File: src/rtl/trunc_issue_ctrl.sv
// Issue/capture stage for the gate-level truncation unit: accepts one request,
// drives the unit's operand pins for a settle window, then hands back the sampled result.
module trunc_issue_ctrl #(
    parameter int SETTLE_CYCLES = 2
) (
    input  logic        Clk,
    input  logic        Rst,
    input  logic        InValid,
    output logic        InReady,
    input  logic [31:0] InData,
    input  logic [4:0]  InAmt,
    input  logic        InDir,
    output logic [31:0] TrIn1,
    output logic [31:0] TrIn2,
    output logic        TrEnable,
    input  logic [31:0] TrOut,
    output logic        OutValid,
    input  logic        OutReady,
    output logic [31:0] OutData,
    output logic        Busy,
    output logic [1:0]  DbgState
);
    // Handshakes: a transfer happens on a rising edge where valid & ready are both high;
    // the producer holds valid and data stable until that edge, ready never depends on valid.

    typedef enum logic [1:0] {
        IDLE   = 2'd0,
        SETTLE = 2'd1,
        DONE   = 2'd2
    } state_t;

    localparam logic [3:0] CNT_INIT = 4'(SETTLE_CYCLES - 1);

    state_t     state;
    state_t     state_nxt;
    logic [3:0] cnt;
    logic [3:0] cnt_nxt;
    logic       load;
    logic       capture;

    always_ff @(posedge Clk) begin
        if (Rst) begin
            state   <= IDLE;
            cnt     <= 4'd0;
            TrIn1   <= 32'd0;
            TrIn2   <= 32'd0;
            OutData <= 32'd0;
        end else begin
            state <= state_nxt;
            cnt   <= cnt_nxt;
            if (load) begin
                TrIn1 <= InData;
                TrIn2 <= {InDir, 26'd0, InAmt};
            end
            // Only the last settle edge is sampled; the ripple is still moving before it.
            if (capture) begin
                OutData <= TrOut;
            end
        end
    end

    always_comb begin
        state_nxt = state;
        cnt_nxt   = cnt;
        load      = 1'b0;
        capture   = 1'b0;
        InReady   = 1'b0;
        TrEnable  = 1'b0;
        OutValid  = 1'b0;
        Busy      = 1'b1;
        case (state)
            IDLE: begin
                InReady = ~Rst;
                Busy    = 1'b0;
                if (InValid) begin
                    load      = 1'b1;
                    cnt_nxt   = CNT_INIT;
                    state_nxt = SETTLE;
                end
            end
            SETTLE: begin
                TrEnable = 1'b1;
                if (cnt == 4'd0) begin
                    capture   = 1'b1;
                    state_nxt = DONE;
                end else begin
                    cnt_nxt = cnt - 4'd1;
                end
            end
            DONE: begin
                // A new request is never taken here, even with OutReady; IDLE takes it next cycle.
                OutValid = 1'b1;
                if (OutReady) begin
                    state_nxt = IDLE;
                end
            end
            default: begin
                state_nxt = IDLE;
            end
        endcase
    end

    assign DbgState = state;

endmodule

File: config.mk
export PLATFORM = asap7
export DESIGN_NAME = trunc_issue_ctrl
export DESIGN_NICKNAME = d
export VERILOG_FILES = /design/src/rtl/trunc_issue_ctrl.sv
export SDC_FILE = /design/constraint.sdc
export NUM_CORES = 1
export LEC_CHECK = 0
export BUFFER_PORTS_ARGS = -buffer_cell BUFx4_ASAP7_75t_R
export CORE_UTILIZATION = 25
export CORNER = BC
export CTS_BUF_LIST = BUFx8_ASAP7_75t_R
export CTS_CLUSTER_DIAMETER = 40
export DETAILED_ROUTE_END_ITERATION = 7
export PLACE_DENSITY = 0.54
export SETUP_SLACK_MARGIN = 2.0
export SYNTH_ARGS = -nofsm -noshare
export SYNTH_HDL_FRONTEND = slang
export SYNTH_SLANG_ARGS = --single-unit
File: constraint.sdc
# times in ps, capacitances in fF
create_clock -name Clk -period 450 [get_ports Clk]
set_clock_uncertainty 15 [all_clocks]
set_input_delay 22.5 -clock Clk [delete_from_list [all_inputs] [get_ports Clk]]
set_output_delay 22.5 -clock Clk [all_outputs]
set_load 1 [all_outputs]
* Word-level counts from Yosys, hierarchy flattened
Index checks and enable logic that the tools add are counted.
** Storage, ports and cells
- Bits of input ports :: 74
- Flip-flop bits (word level) :: 76
- Output and inout bits :: 102
** Operators by class
- Multiplexer cells :: 15
- Reductions and logical operators :: 5
- Bitwise gates (word level) :: 1
- $add $sub $neg :: 1
- Eq/ne operators :: 6
** Operator list (number)
- 1-bit 2-to-1 mux :: 8
- 4-bit 2-to-1 mux :: 2
- 2-bit != test (second input constant) :: 4
- 4-bit one-hot mux with 2 select lines :: 1
- 2-bit 2-to-1 mux :: 3
- 2-bit one-hot mux with 3 select lines :: 1
- 3-bit AND reduction :: 2
- 4-bit zero test :: 1
- 4-bit by 1-bit subtractor with 4-bit output (second input constant) :: 1
- 2-bit by 1-bit equality test with 1-bit output (second input constant) :: 1
- 2-bit equality test (second input constant) :: 1
- 2-bit zero test :: 1
- 2-bit nonzero test :: 1
- 1-bit NOT :: 1

* Logic depth before layout (Yosys ltp)
Gate-level depths: netlist of run 1.
- Depth in word-level cells :: 3
- Gate-level depth with buffers :: 7

* Least setup slack after synthesis of run 1
OpenSTA, ideal clock, no wires.
- Path kind :: reg-to-reg
- From :: reg cnt[0]
- To :: reg OutData[18]
- Stages on the path, launching flop included :: 7
- Required time :: 419.8 ps
- Arrival :: 146.7 ps
- Setup time :: 15.2 ps
- Period minus slack after synthesis :: 176.9 ps
- Path slack :: 273.1 ps
- Buffers on the path :: 2
- Cell sequence :: DFFHQNx1 > AND4x2 > NAND3x2 > BUFx6f > BUFx12f > NAND2x1 > OA211x2
** Between the ends
- Longest elaborated chain between the ends :: 3
** Ends and longest elaborated chain
- from (decl) :: line 36 : logic [3:0] cnt;
- from (signal assigned) :: line 50 : cnt <= cnt_nxt;
- 4-bit zero test :: line 83 : if (cnt == 4'd0) begin
- 1-bit 2-to-1 mux :: line 83
- 1-bit 2-to-1 mux :: line 71 : case (state)
- to (signal assigned) :: line 57 : OutData <= TrOut;
- to (decl) :: line 19 : output logic [31:0] OutData,
No other way between the ends.
A chain may end at the register's enable or synchronous reset.

* Final worst setup path of run 1
- From :: reg state[1] (netlist: DbgState[1])
- To :: reg TrIn1[29]
** Between the ends
- Longest elaborated chain between the ends :: 2
** Ends and longest elaborated chain
- from (decl) :: line 34 : state_t state;
- from (signal assigned) :: line 49 : state <= state_nxt;
- 2-bit zero test :: line 71
- 1-bit 2-to-1 mux :: line 71
- to (signal assigned) :: line 52 : TrIn1 <= InData;
- to (decl) :: line 13 : output logic [31:0] TrIn1,
No other way between the ends.

==> flow_summary.yaml, run 1 <==
route:
  drcViolationCount: 0
  top_layer_used: "M5"
  wl_m2_um: 445
  route.m3.wl_um: 438
  route.m4.wl_um: 136
  wl_per_cell_um: 1.73
  drt_iter0_markers: 32
  finalWirelength_mm: 1.11
  via_per_inst: 5.51
  ant_nets: 0
  drtPass1Iterations: 3
  vias: 3557
worst_setup_path:
  critPathMaxFanout: 40
  cp_data_required_time_ps: 466
  cp-start-kind: "flip-flop"
  crit_path_end_kind: "flip-flop"
  critical_path_arrival_ps: 261
  crit_type: "reg -> reg"
  reg2regPathDepth: 2
  crit_path_top_delay_cell: "AND3x1"
  path_cells: "AND3x1 -> OA211x2"
  critPathMaxStageDelay_ps: 101
timing:
  final_hold_viol_count: 0
  fin_crit_sh_pct: 54.5
  relSlewSlack_pct: 40.5
  tns_ps: 0
  finalSetupViolCount: 0
  maxSlewViolCount: 0
  whs_ps: 3.22
  worstMarginPinSlew_ps: 190
  rsz0062_at_grt: "no"
  max_freq_mhz: 4080
  period_minus_slack_ps: 245
finish:
  nets: 614
  drive_above_1_share_pct: 63.1
  antenna_cells: 0
  final_common_cell: "BUFx4"
  final_cell_mix: "BUFx4 (149), DFFHQNx1 (76), INVx1 (75), OA21x2 (53), OA211x2 (45)"
  syn2layout_area_growth_pct: 41.5
hold_path:
  hold_path_depth: 4
  timing.hold.worst.class: "in -> reg"
floorplanning:
  pin_count: 176
  core_um2: 185
  rows: 50
  die_w_um: 15.8
  dieHeight_um: 15.8
  initial_core_util_pct: 25.6
  die_area_um2: 248
run_status:
  outcome: "completed"
grt:
  grt_max_degree: 74
  grt_pass1_wl_mm: 1.74
  grt.overflow.total: 0
  grt_pass1_vias: 3642
  grtUsageTotal_pct: 5.61
clocking:
  cts_tree: "built"
  h-tree-depth: 3
  clk_root_buffer_cell: "BUFx8"
  cts.sinks: 76
  clockBufferDepth: 2
  numCtsBuffers: 9
  clk_latency_ps: 40
  cts_resized: 0
  cts.clk_slew.worst_paths_ps: 12
yosys:
  synth_area_um2: 47.3
  yosys_warnings: 1
  synthDistinctLibCells: 25
  ys_ff_latch: 76
  ys_seq_area_share_pct: 46.8
  syn_inst: 370
  synth_area_per_cell_um2: 0.128
pwr:
  pwr_density_cell_nw_per_um2: 10400
  vdd_drop_max_mv: 2.27
  total_power_uw: 695
  power.leakage_uw: 0.0428
placement:
  numPortBuffers: 149
  hpwl_um: 812
  gp_congestion: 0.516
job:
  drv_cap: 0
## cell families (layout without fill, tap and decap cells)
family	after synthesis	in the layout	share of synthesized area, %
DFF	76	76	46.8
AOI/OAI and AO/OA	103	103	23.9
and+or+nand+nor	63	63	12.7
other	1	26	0.0924
buffers and inverters	127	277	16.5
## timing repair
item	CTS	global route
endpoints found under the hold margin	35	0
setup buffers	0	0
hold buffers	36	0
setup endpoints to repair	0	0
## critical path, delay by kind of cell (launching register included)
family	cells	cell delay, ps
and+or+nand+nor	1	101
DFF	1	70
AOI/OAI and AO/OA	1	39
## area by class of cell
cell class | instances | area, µm²
clock inverter | 5 | 0.321
tie | 26 | 1.14
sequential | 76 | 22.2
fill | 921 | 118
timing repair buffer | 185 | 17.8
multi-input combinational | 166 | 17.3
tap | 100 | 2.92
inverter | 76 | 3.38
clock buffer | 11 | 1.92
## path summary, 6_finish.rpt
| kind | to | startpoint | slack (ps) |
|---|---|---|---|
| worst max-delay path | TrIn1[29]$_SDFFE_PP0P_ | DbgState[1]$_SDFFE_PP0P_ | 205 |
| worst min-delay path | cnt[3]$_SDFFE_PP0P_ | Rst | 3 |
| worst min register to register | OutData[2]$_SDFFE_PP0P_ | OutData[2]$_SDFFE_PP0P_ | 31 |
| worst max register to register | TrIn1[29]$_SDFFE_PP0P_ | DbgState[1]$_SDFFE_PP0P_ | 205 |
## sequential cells by signal (all words and copies together), names as in the netlist
register and flops:
TrIn2 6, cnt 4, OutData 32, TrIn1 32, DbgState 2
## per-stage QoR
| stage | std cells | cell area (µm²) | util, % | setup slack (ps) |
|---|---|---|---|---|
| finish | 645 | 67.0 | 36.2 | 205 |
| global route | 645 | 67.0 | 36.2 | 192 |
| CTS | 645 | 67.0 | 36.2 | 206 |
| detailed placement | 593 | 62.1 | 33.5 | 204 |
| global placement | 593 | 62.1 | 33.5 | 205 |
| floorplan | 395 | 48.4 | - | 273 |
## power by group
group | internal, µW | switching, µW | leakage, µW | total (µW)
registers | 294 | 10.9 | 0.0123 | 305
logic | 114 | 68.0 | 0.0286 | 182
clock network | 114 | 93.6 | 0.00187 | 208
## cells in the mapped netlist
cell type  instances  share of area, %
OAI21x1            2              0.49
AOI21x1            1              0.25
INVx4              1              0.18
INVx1             74               6.8
INVx2              1              0.12
OA31x2             1              0.46
OR3x1              3              0.55
BUFx12f            1              0.55
AND3x1             2              0.37
OR4x1              1              0.22
BUFx2             42               6.5
NAND2x1            9               1.7
OR2x2             38               7.0
OA21x2            53                11
AND2x2             2              0.37
OA211x2           45                11
AND4x2             1              0.25
BUFx3              1              0.18
NOR2x1             3              0.55
DFFHQNx1          76                47
AND4x1             2              0.43
BUFx6f             7               2.2
NAND3x2            2               1.2
TIELOx1            1             0.092
AO21x1             1              0.18
## layer usage
metal,GRT usage (%),vias to the layer above
M1,-,1461
M2,11.8,1755
M3,9.40,241
M4,3.43,100
M5,3.25,0
M6,0,0
M7,0,-
No activity file was read; power rests on OpenSTA's default activity.
==> inputs of run 2 (changes only) <==
clock period = 230 ps   (was 450 ps; I/O delays follow)
==> flow_summary.yaml, run 2 (synthesis results as in run 1) <==
finish:
  final_cell_mix: "BUFx4 (149), BUFx2 (109), DFFHQNx1 (76), INVx1 (74), OA21x2 (53)"
  syn2layout_area_growth_pct: 55.2
  nets: 697
  drive_above_1_share_pct: 68.2
  largestRegisters: "OutData: 32 flops, TrIn1: 32 flops, TrIn2: 6 flops"
  final_common_cell: "BUFx4"
  antenna_cells: 0
clocking:
  cts.sinks: 76
  cts.clk_slew.worst_paths_ps: 13
  post-cts-setup-buffers: 0
  cts_tree: "built"
  numCtsBuffers: 9
  clk_latency_ps: 41
  clk_root_buffer_cell: "BUFx8"
  h-tree-depth: 3
  clockBufferDepth: 2
worst_setup_path:
  cp_data_required_time_ps: 204
  reg2regPathDepth: 5
  critical_path_arrival_ps: 177
  r2r-end: "OutData[13]$_SDFFE_PP0P_"
  r2r_setup_slack_ps: 37
  crit_start: "DbgState[1]$_SDFFE_PP0P_"
  crit_type: "reg -> out"
  path_cells: "BUFx3 -> NAND2x1 -> INVx1 -> BUFx4"
  critPathMaxStageDelay_ps: 63
  worst-path-buf-inv: 3
  critPathMaxFanout: 7
  cp_top_family: "flip-flops"
  crit_path_end_kind: "output pin"
  crit_path_end: "TrEnable"
  worstReg2RegStart: "DbgState[0]$_SDFFE_PP0P_"
  cp-start-kind: "flip-flop"
  path_depth: 4
  crit_path_top_delay_cell: "DFFHQNx1"
timing:
  max_freq_mhz: 4900
  period_minus_slack_ps: 204
  relSlewSlack_pct: 78.3
  fin_crit_sh_pct: 88.6
  tns_ps: 0
  worstMarginPinSlew_ps: 69.3
  final_hold_viol_count: 0
  rsz0062_at_grt: "no"
  worst_slack_ps: 26.1
  maxSlewViolCount: 0
  finalSetupViolCount: 0
placement:
  hpwl_um: 874
  numPortBuffers: 149
  dp_slack_ps: 32.0
  gp_congestion: 0.546
hold_path:
  timing.hold.worst.class: "in -> reg"
  hold_path_depth: 5
grt:
  grt.overflow.total: 0
  grt_pass1_wl_mm: 1.90
  grt_pass1_vias: 4013
  grtUsageTotal_pct: 6.03
  grt_max_degree: 36
route:
  ant_nets: 0
  finalWirelength_mm: 1.20
  vias: 3950
  drt_iter0_markers: 70
  drtPass1Iterations: 3
  via_per_inst: 5.43
  wl_per_cell_um: 1.65
  drcViolationCount: 0
floorplanning:
  die_w_um: 15.8
  core_um2: 185
  initial_core_util_pct: 25.6
  rows: 50
  pin_count: 176
  die_area_um2: 248
  dieHeight_um: 15.8
pwr:
  power.leakage_uw: 0.0469
  pwr_density_cell_nw_per_um2: 19200
  vdd_drop_max_mv: 3.36
job:
  drv_cap: 0
run_status:
  outcome: "completed"
-- run 2: cell count changes in the layout (fill, tap and decap cells not counted), sizes merged --
cell     before  now
CKINVDC       0    1
BUF         196  278
-- run 2: routing by layer --
| metal | GRT usage, % | wire [µm] |
|---|---|---|
| M2 | 12.7 | 475 |
| M3 | 10.9 | 504 |
| M4 | 3.64 | 139 |
| M5 | 2.62 | 82 |
| M6 | 0 | 0 |
| M7 | 0 | 0 |
-- run 2: worst min-delay path by stage --
stage	endpoint	from	slack, ps
5_1_grt	DbgState[1]$_SDFFE_PP0P_	OutReady	1
3_3_place_gp	DbgState[1]$_SDFFE_PP0P_	Rst	14
3_5_place_dp	DbgState[1]$_SDFFE_PP0P_	Rst	14
6_report	DbgState[1]$_SDFFE_PP0P_	OutReady	3
2_1_floorplan	DbgState[1]$_SDFFE_PP0P_	OutReady	4
4_1_cts	DbgState[1]$_SDFFE_PP0P_	OutReady	1
-- run 2: power by group --
group | leakage [µW] | internal, µW | switching, µW | total [µW]
sequential | 0.0123 | 575 | 21.3 | 596
combinational | 0.0327 | 244 | 142 | 386
clock | 0.00196 | 215 | 211 | 426
total | 0.0469 | 1030 | 374 | 1410
-- run 2: metrics by stage --
step	instance area, µm²	utilization, %	total power, µW	hold WS [ps]	instances
6_report	73.5	39.7	1410	2.96	728
5_1_grt	73.5	39.7	1460	1.02	728
4_1_cts	73.5	39.7	1420	1.15	728
3_5_place_dp	63.0	34.0	959	14.3	603
3_3_place_gp	63.0	34.0	957	14.2	603
2_1_floorplan	48.4	-	827	4.25	395
-- run 2: tightest hold or removal path, cell delays in order --
cell	delay [ps]
BUFx2	11
BUFx4	16
OR3x1	12
AOI21x1	6
BUFx2	13
-- run 2: timing repair --
item,CTS,global route
hold endpoints to repair,74,0
resized for setup,0,0
hold buffers,109,0
-- run 2: cell type report --
class	count	area, µm²
tap	100	2.92
timing repair buffer	268	24.0
inverter	76	3.38
sequential	76	22.2
tie	26	1.14
clock inverter	6	0.773
multi-input combinational	166	17.3
fill	897	112
clock buffer	10	1.75
==> inputs of run 3 (changes only) <==
CELL_PAD_IN_SITES_DETAIL_PLACEMENT = 1   (was unset)
CELL_PAD_IN_SITES_GLOBAL_PLACEMENT = 2   (was unset)
PLACE_DENSITY = 0.79   (was 0.54)
==> flow_summary.yaml, run 3 (synthesis results as in run 1) <==
timing:
  tns_ps: 0
  period_minus_slack_ps: 195
  whs_ps: 2.31
  rsz0062_at_grt: "no"
  relSlewSlack_pct: 80.0
  fin_crit_sh_pct: 84.8
  maxSlewViolCount: 0
  worstMarginPinSlew_ps: 64.0
  finalSetupViolCount: 0
  final_hold_viol_count: 0
  max_freq_mhz: 5130
hold_path:
  hold_path_depth: 5
  hold_end: "DbgState[1]$_SDFFE_PP0P_"
  min_from: "OutReady"
  timing.hold.worst.class: "in -> reg"
floorplanning:
  dieHeight_um: 15.8
  die_w_um: 15.8
  rows: 50
  initial_core_util_pct: 25.6
  die_area_um2: 248
  core_um2: 185
  pin_count: 176
route:
  drcViolationCount: 0
  via_per_inst: 5.52
  finalWirelength_mm: 1.32
  wl_per_cell_um: 1.81
  drtPass1Iterations: 3
  drt_iter0_markers: 95
  ant_nets: 0
  vias: 4016
worst_setup_path:
  cp_data_required_time_ps: 204
  critical_path_arrival_ps: 169
  crit_type: "reg -> out"
  crit_path_end_kind: "output pin"
  critPathMaxFanout: 8
  worstReg2RegStart: "cnt[0]$_SDFFE_PP0P_"
  r2r_setup_slack_ps: 38
  reg2regPathDepth: 5
  cp-start-kind: "flip-flop"
  r2r-end: "OutData[7]$_SDFFE_PP0P_"
finish:
  finalNonFillerCells: 728
  final_cell_mix: "BUFx4 (149), BUFx2 (108), DFFHQNx1 (76), INVx1 (74), OA21x2 (53)"
  final_common_cell: "BUFx4"
  nets: 697
  antenna_cells: 0
  syn2layout_area_growth_pct: 54.9
  drive_above_1_share_pct: 68.2
  largestRegisters: "OutData: 32 flops, TrIn1: 32 flops, TrIn2: 6 flops"
clocking:
  clk_root_buffer_cell: "BUFx8"
  cts_tree: "built"
  h-tree-depth: 3
  cts.clk_slew.worst_paths_ps: 13
  cts_resized: 0
  clk_latency_ps: 42
  numCtsBuffers: 9
  cts.sinks: 76
  clockBufferDepth: 2
pwr:
  power.share.combinational_pct: 28.2
  pwr_density_cell_nw_per_um2: 19000
  seq_power_share_pct: 42.6
  switchingPower_uw: 376
  intPower_uw: 1020
  power.leakage_uw: 0.0472
  vdd_drop_max_mv: 5.03
  swShare_pct: 27.0
  p_clk_share_pct: 29.2
grt:
  grtUsageTotal_pct: 6.53
  grt.overflow.total: 0
  grt_pass1_vias: 4303
  grt_max_degree: 45
  grt_pass1_wl_mm: 2.07
job:
  drv_cap: 0
placement:
  numPortBuffers: 149
  hpwl_um: 908
  dp.cells: 604
  gp_congestion: 0.524
run_status:
  outcome: "completed"
==> run 3: cell types whose count changed in the layout (fill, tap and decap cells not counted), sizes merged <==
cell,delta
BUF,-1
CKINVDC,-1
INV,+2
==> run 3: power by group through the flow <==
stage                     Combinational [µW]  Clock, µW  Sequential (µW)
after floorplan                          220          0              606
after global placement                   350          0              610
after detailed placement                 353          0              610
after CTS                                396        415              595
after global routing                     413        429              596
final                                    393        407              594
==> run 3: worst max path at each step <==
stage                             startpoint                        to  slack (ps)
global route        DbgState[1]$_SDFFE_PP0P_                  OutValid          27
floorplan                cnt[0]$_SDFFE_PP0P_  OutData[18]$_SDFFE_PP0P_          53
detailed placement  DbgState[1]$_SDFFE_PP0P_    TrIn1[22]$_SDFFE_PP0P_          35
global placement    DbgState[1]$_SDFFE_PP0P_    TrIn1[22]$_SDFFE_PP0P_          37
finish              DbgState[1]$_SDFFE_PP0P_                  OutValid          35
CTS                 DbgState[1]$_SDFFE_PP0P_                  OutValid          32
==> run 3: final cells by class <==
cell class / count / area [µm²]
clock buffers: 9 / 1.57
clock inverters: 7 / 0.627
fillers: 1170 / 112
inverters: 76 / 3.38
multi-input cells: 166 / 17.3
flip-flops and latches: 76 / 22.2
well taps: 100 / 2.92
tie cells: 26 / 1.14
repair buffers: 268 / 24.2
==> run 3: worst max-delay path, stage by stage (launching register included) <==
cell,delay [ps]
DFFHQNx1,63
INVx1,23
AND2x2,21
BUFx4,18
==> run 3: repair_timing <==
action / CTS / global route
hold buffers: 108 / 0
endpoints found under the hold margin: 73 / 0
setup buffers: 0 / 0
==> run 3: per-stage QoR <==
| step | instance area [µm²] | setup WS (ps) | utilization [%] | power (µW) |
|---|---|---|---|---|
| 2_1_floorplan | 48.4 | 53.1 | - | 827 |
| 3_3_place_gp | 63.2 | 37.1 | 34.2 | 960 |
| 6_report | 73.3 | 35.0 | 39.6 | 1390 |
| 5_1_grt | 73.3 | 26.7 | 39.6 | 1440 |
| 4_1_cts | 73.3 | 32.1 | 39.6 | 1410 |
| 3_5_place_dp | 63.2 | 35.1 | 34.2 | 964 |
==> run 3: layer usage <==
metal / vias to the layer above / track usage (%) / share of wire, % / wire (µm)
M1: 1627 / - / - / -
M3: 238 / 12.8 / 46 / 600
M5: 0 / 2.52 / 6.2 / 81
M7: - / 0 / 0 / 0
M4: 101 / 3.74 / 10 / 132
M6: 0 / 0 / 0 / 0
M2: 2050 / 12.9 / 38 / 500
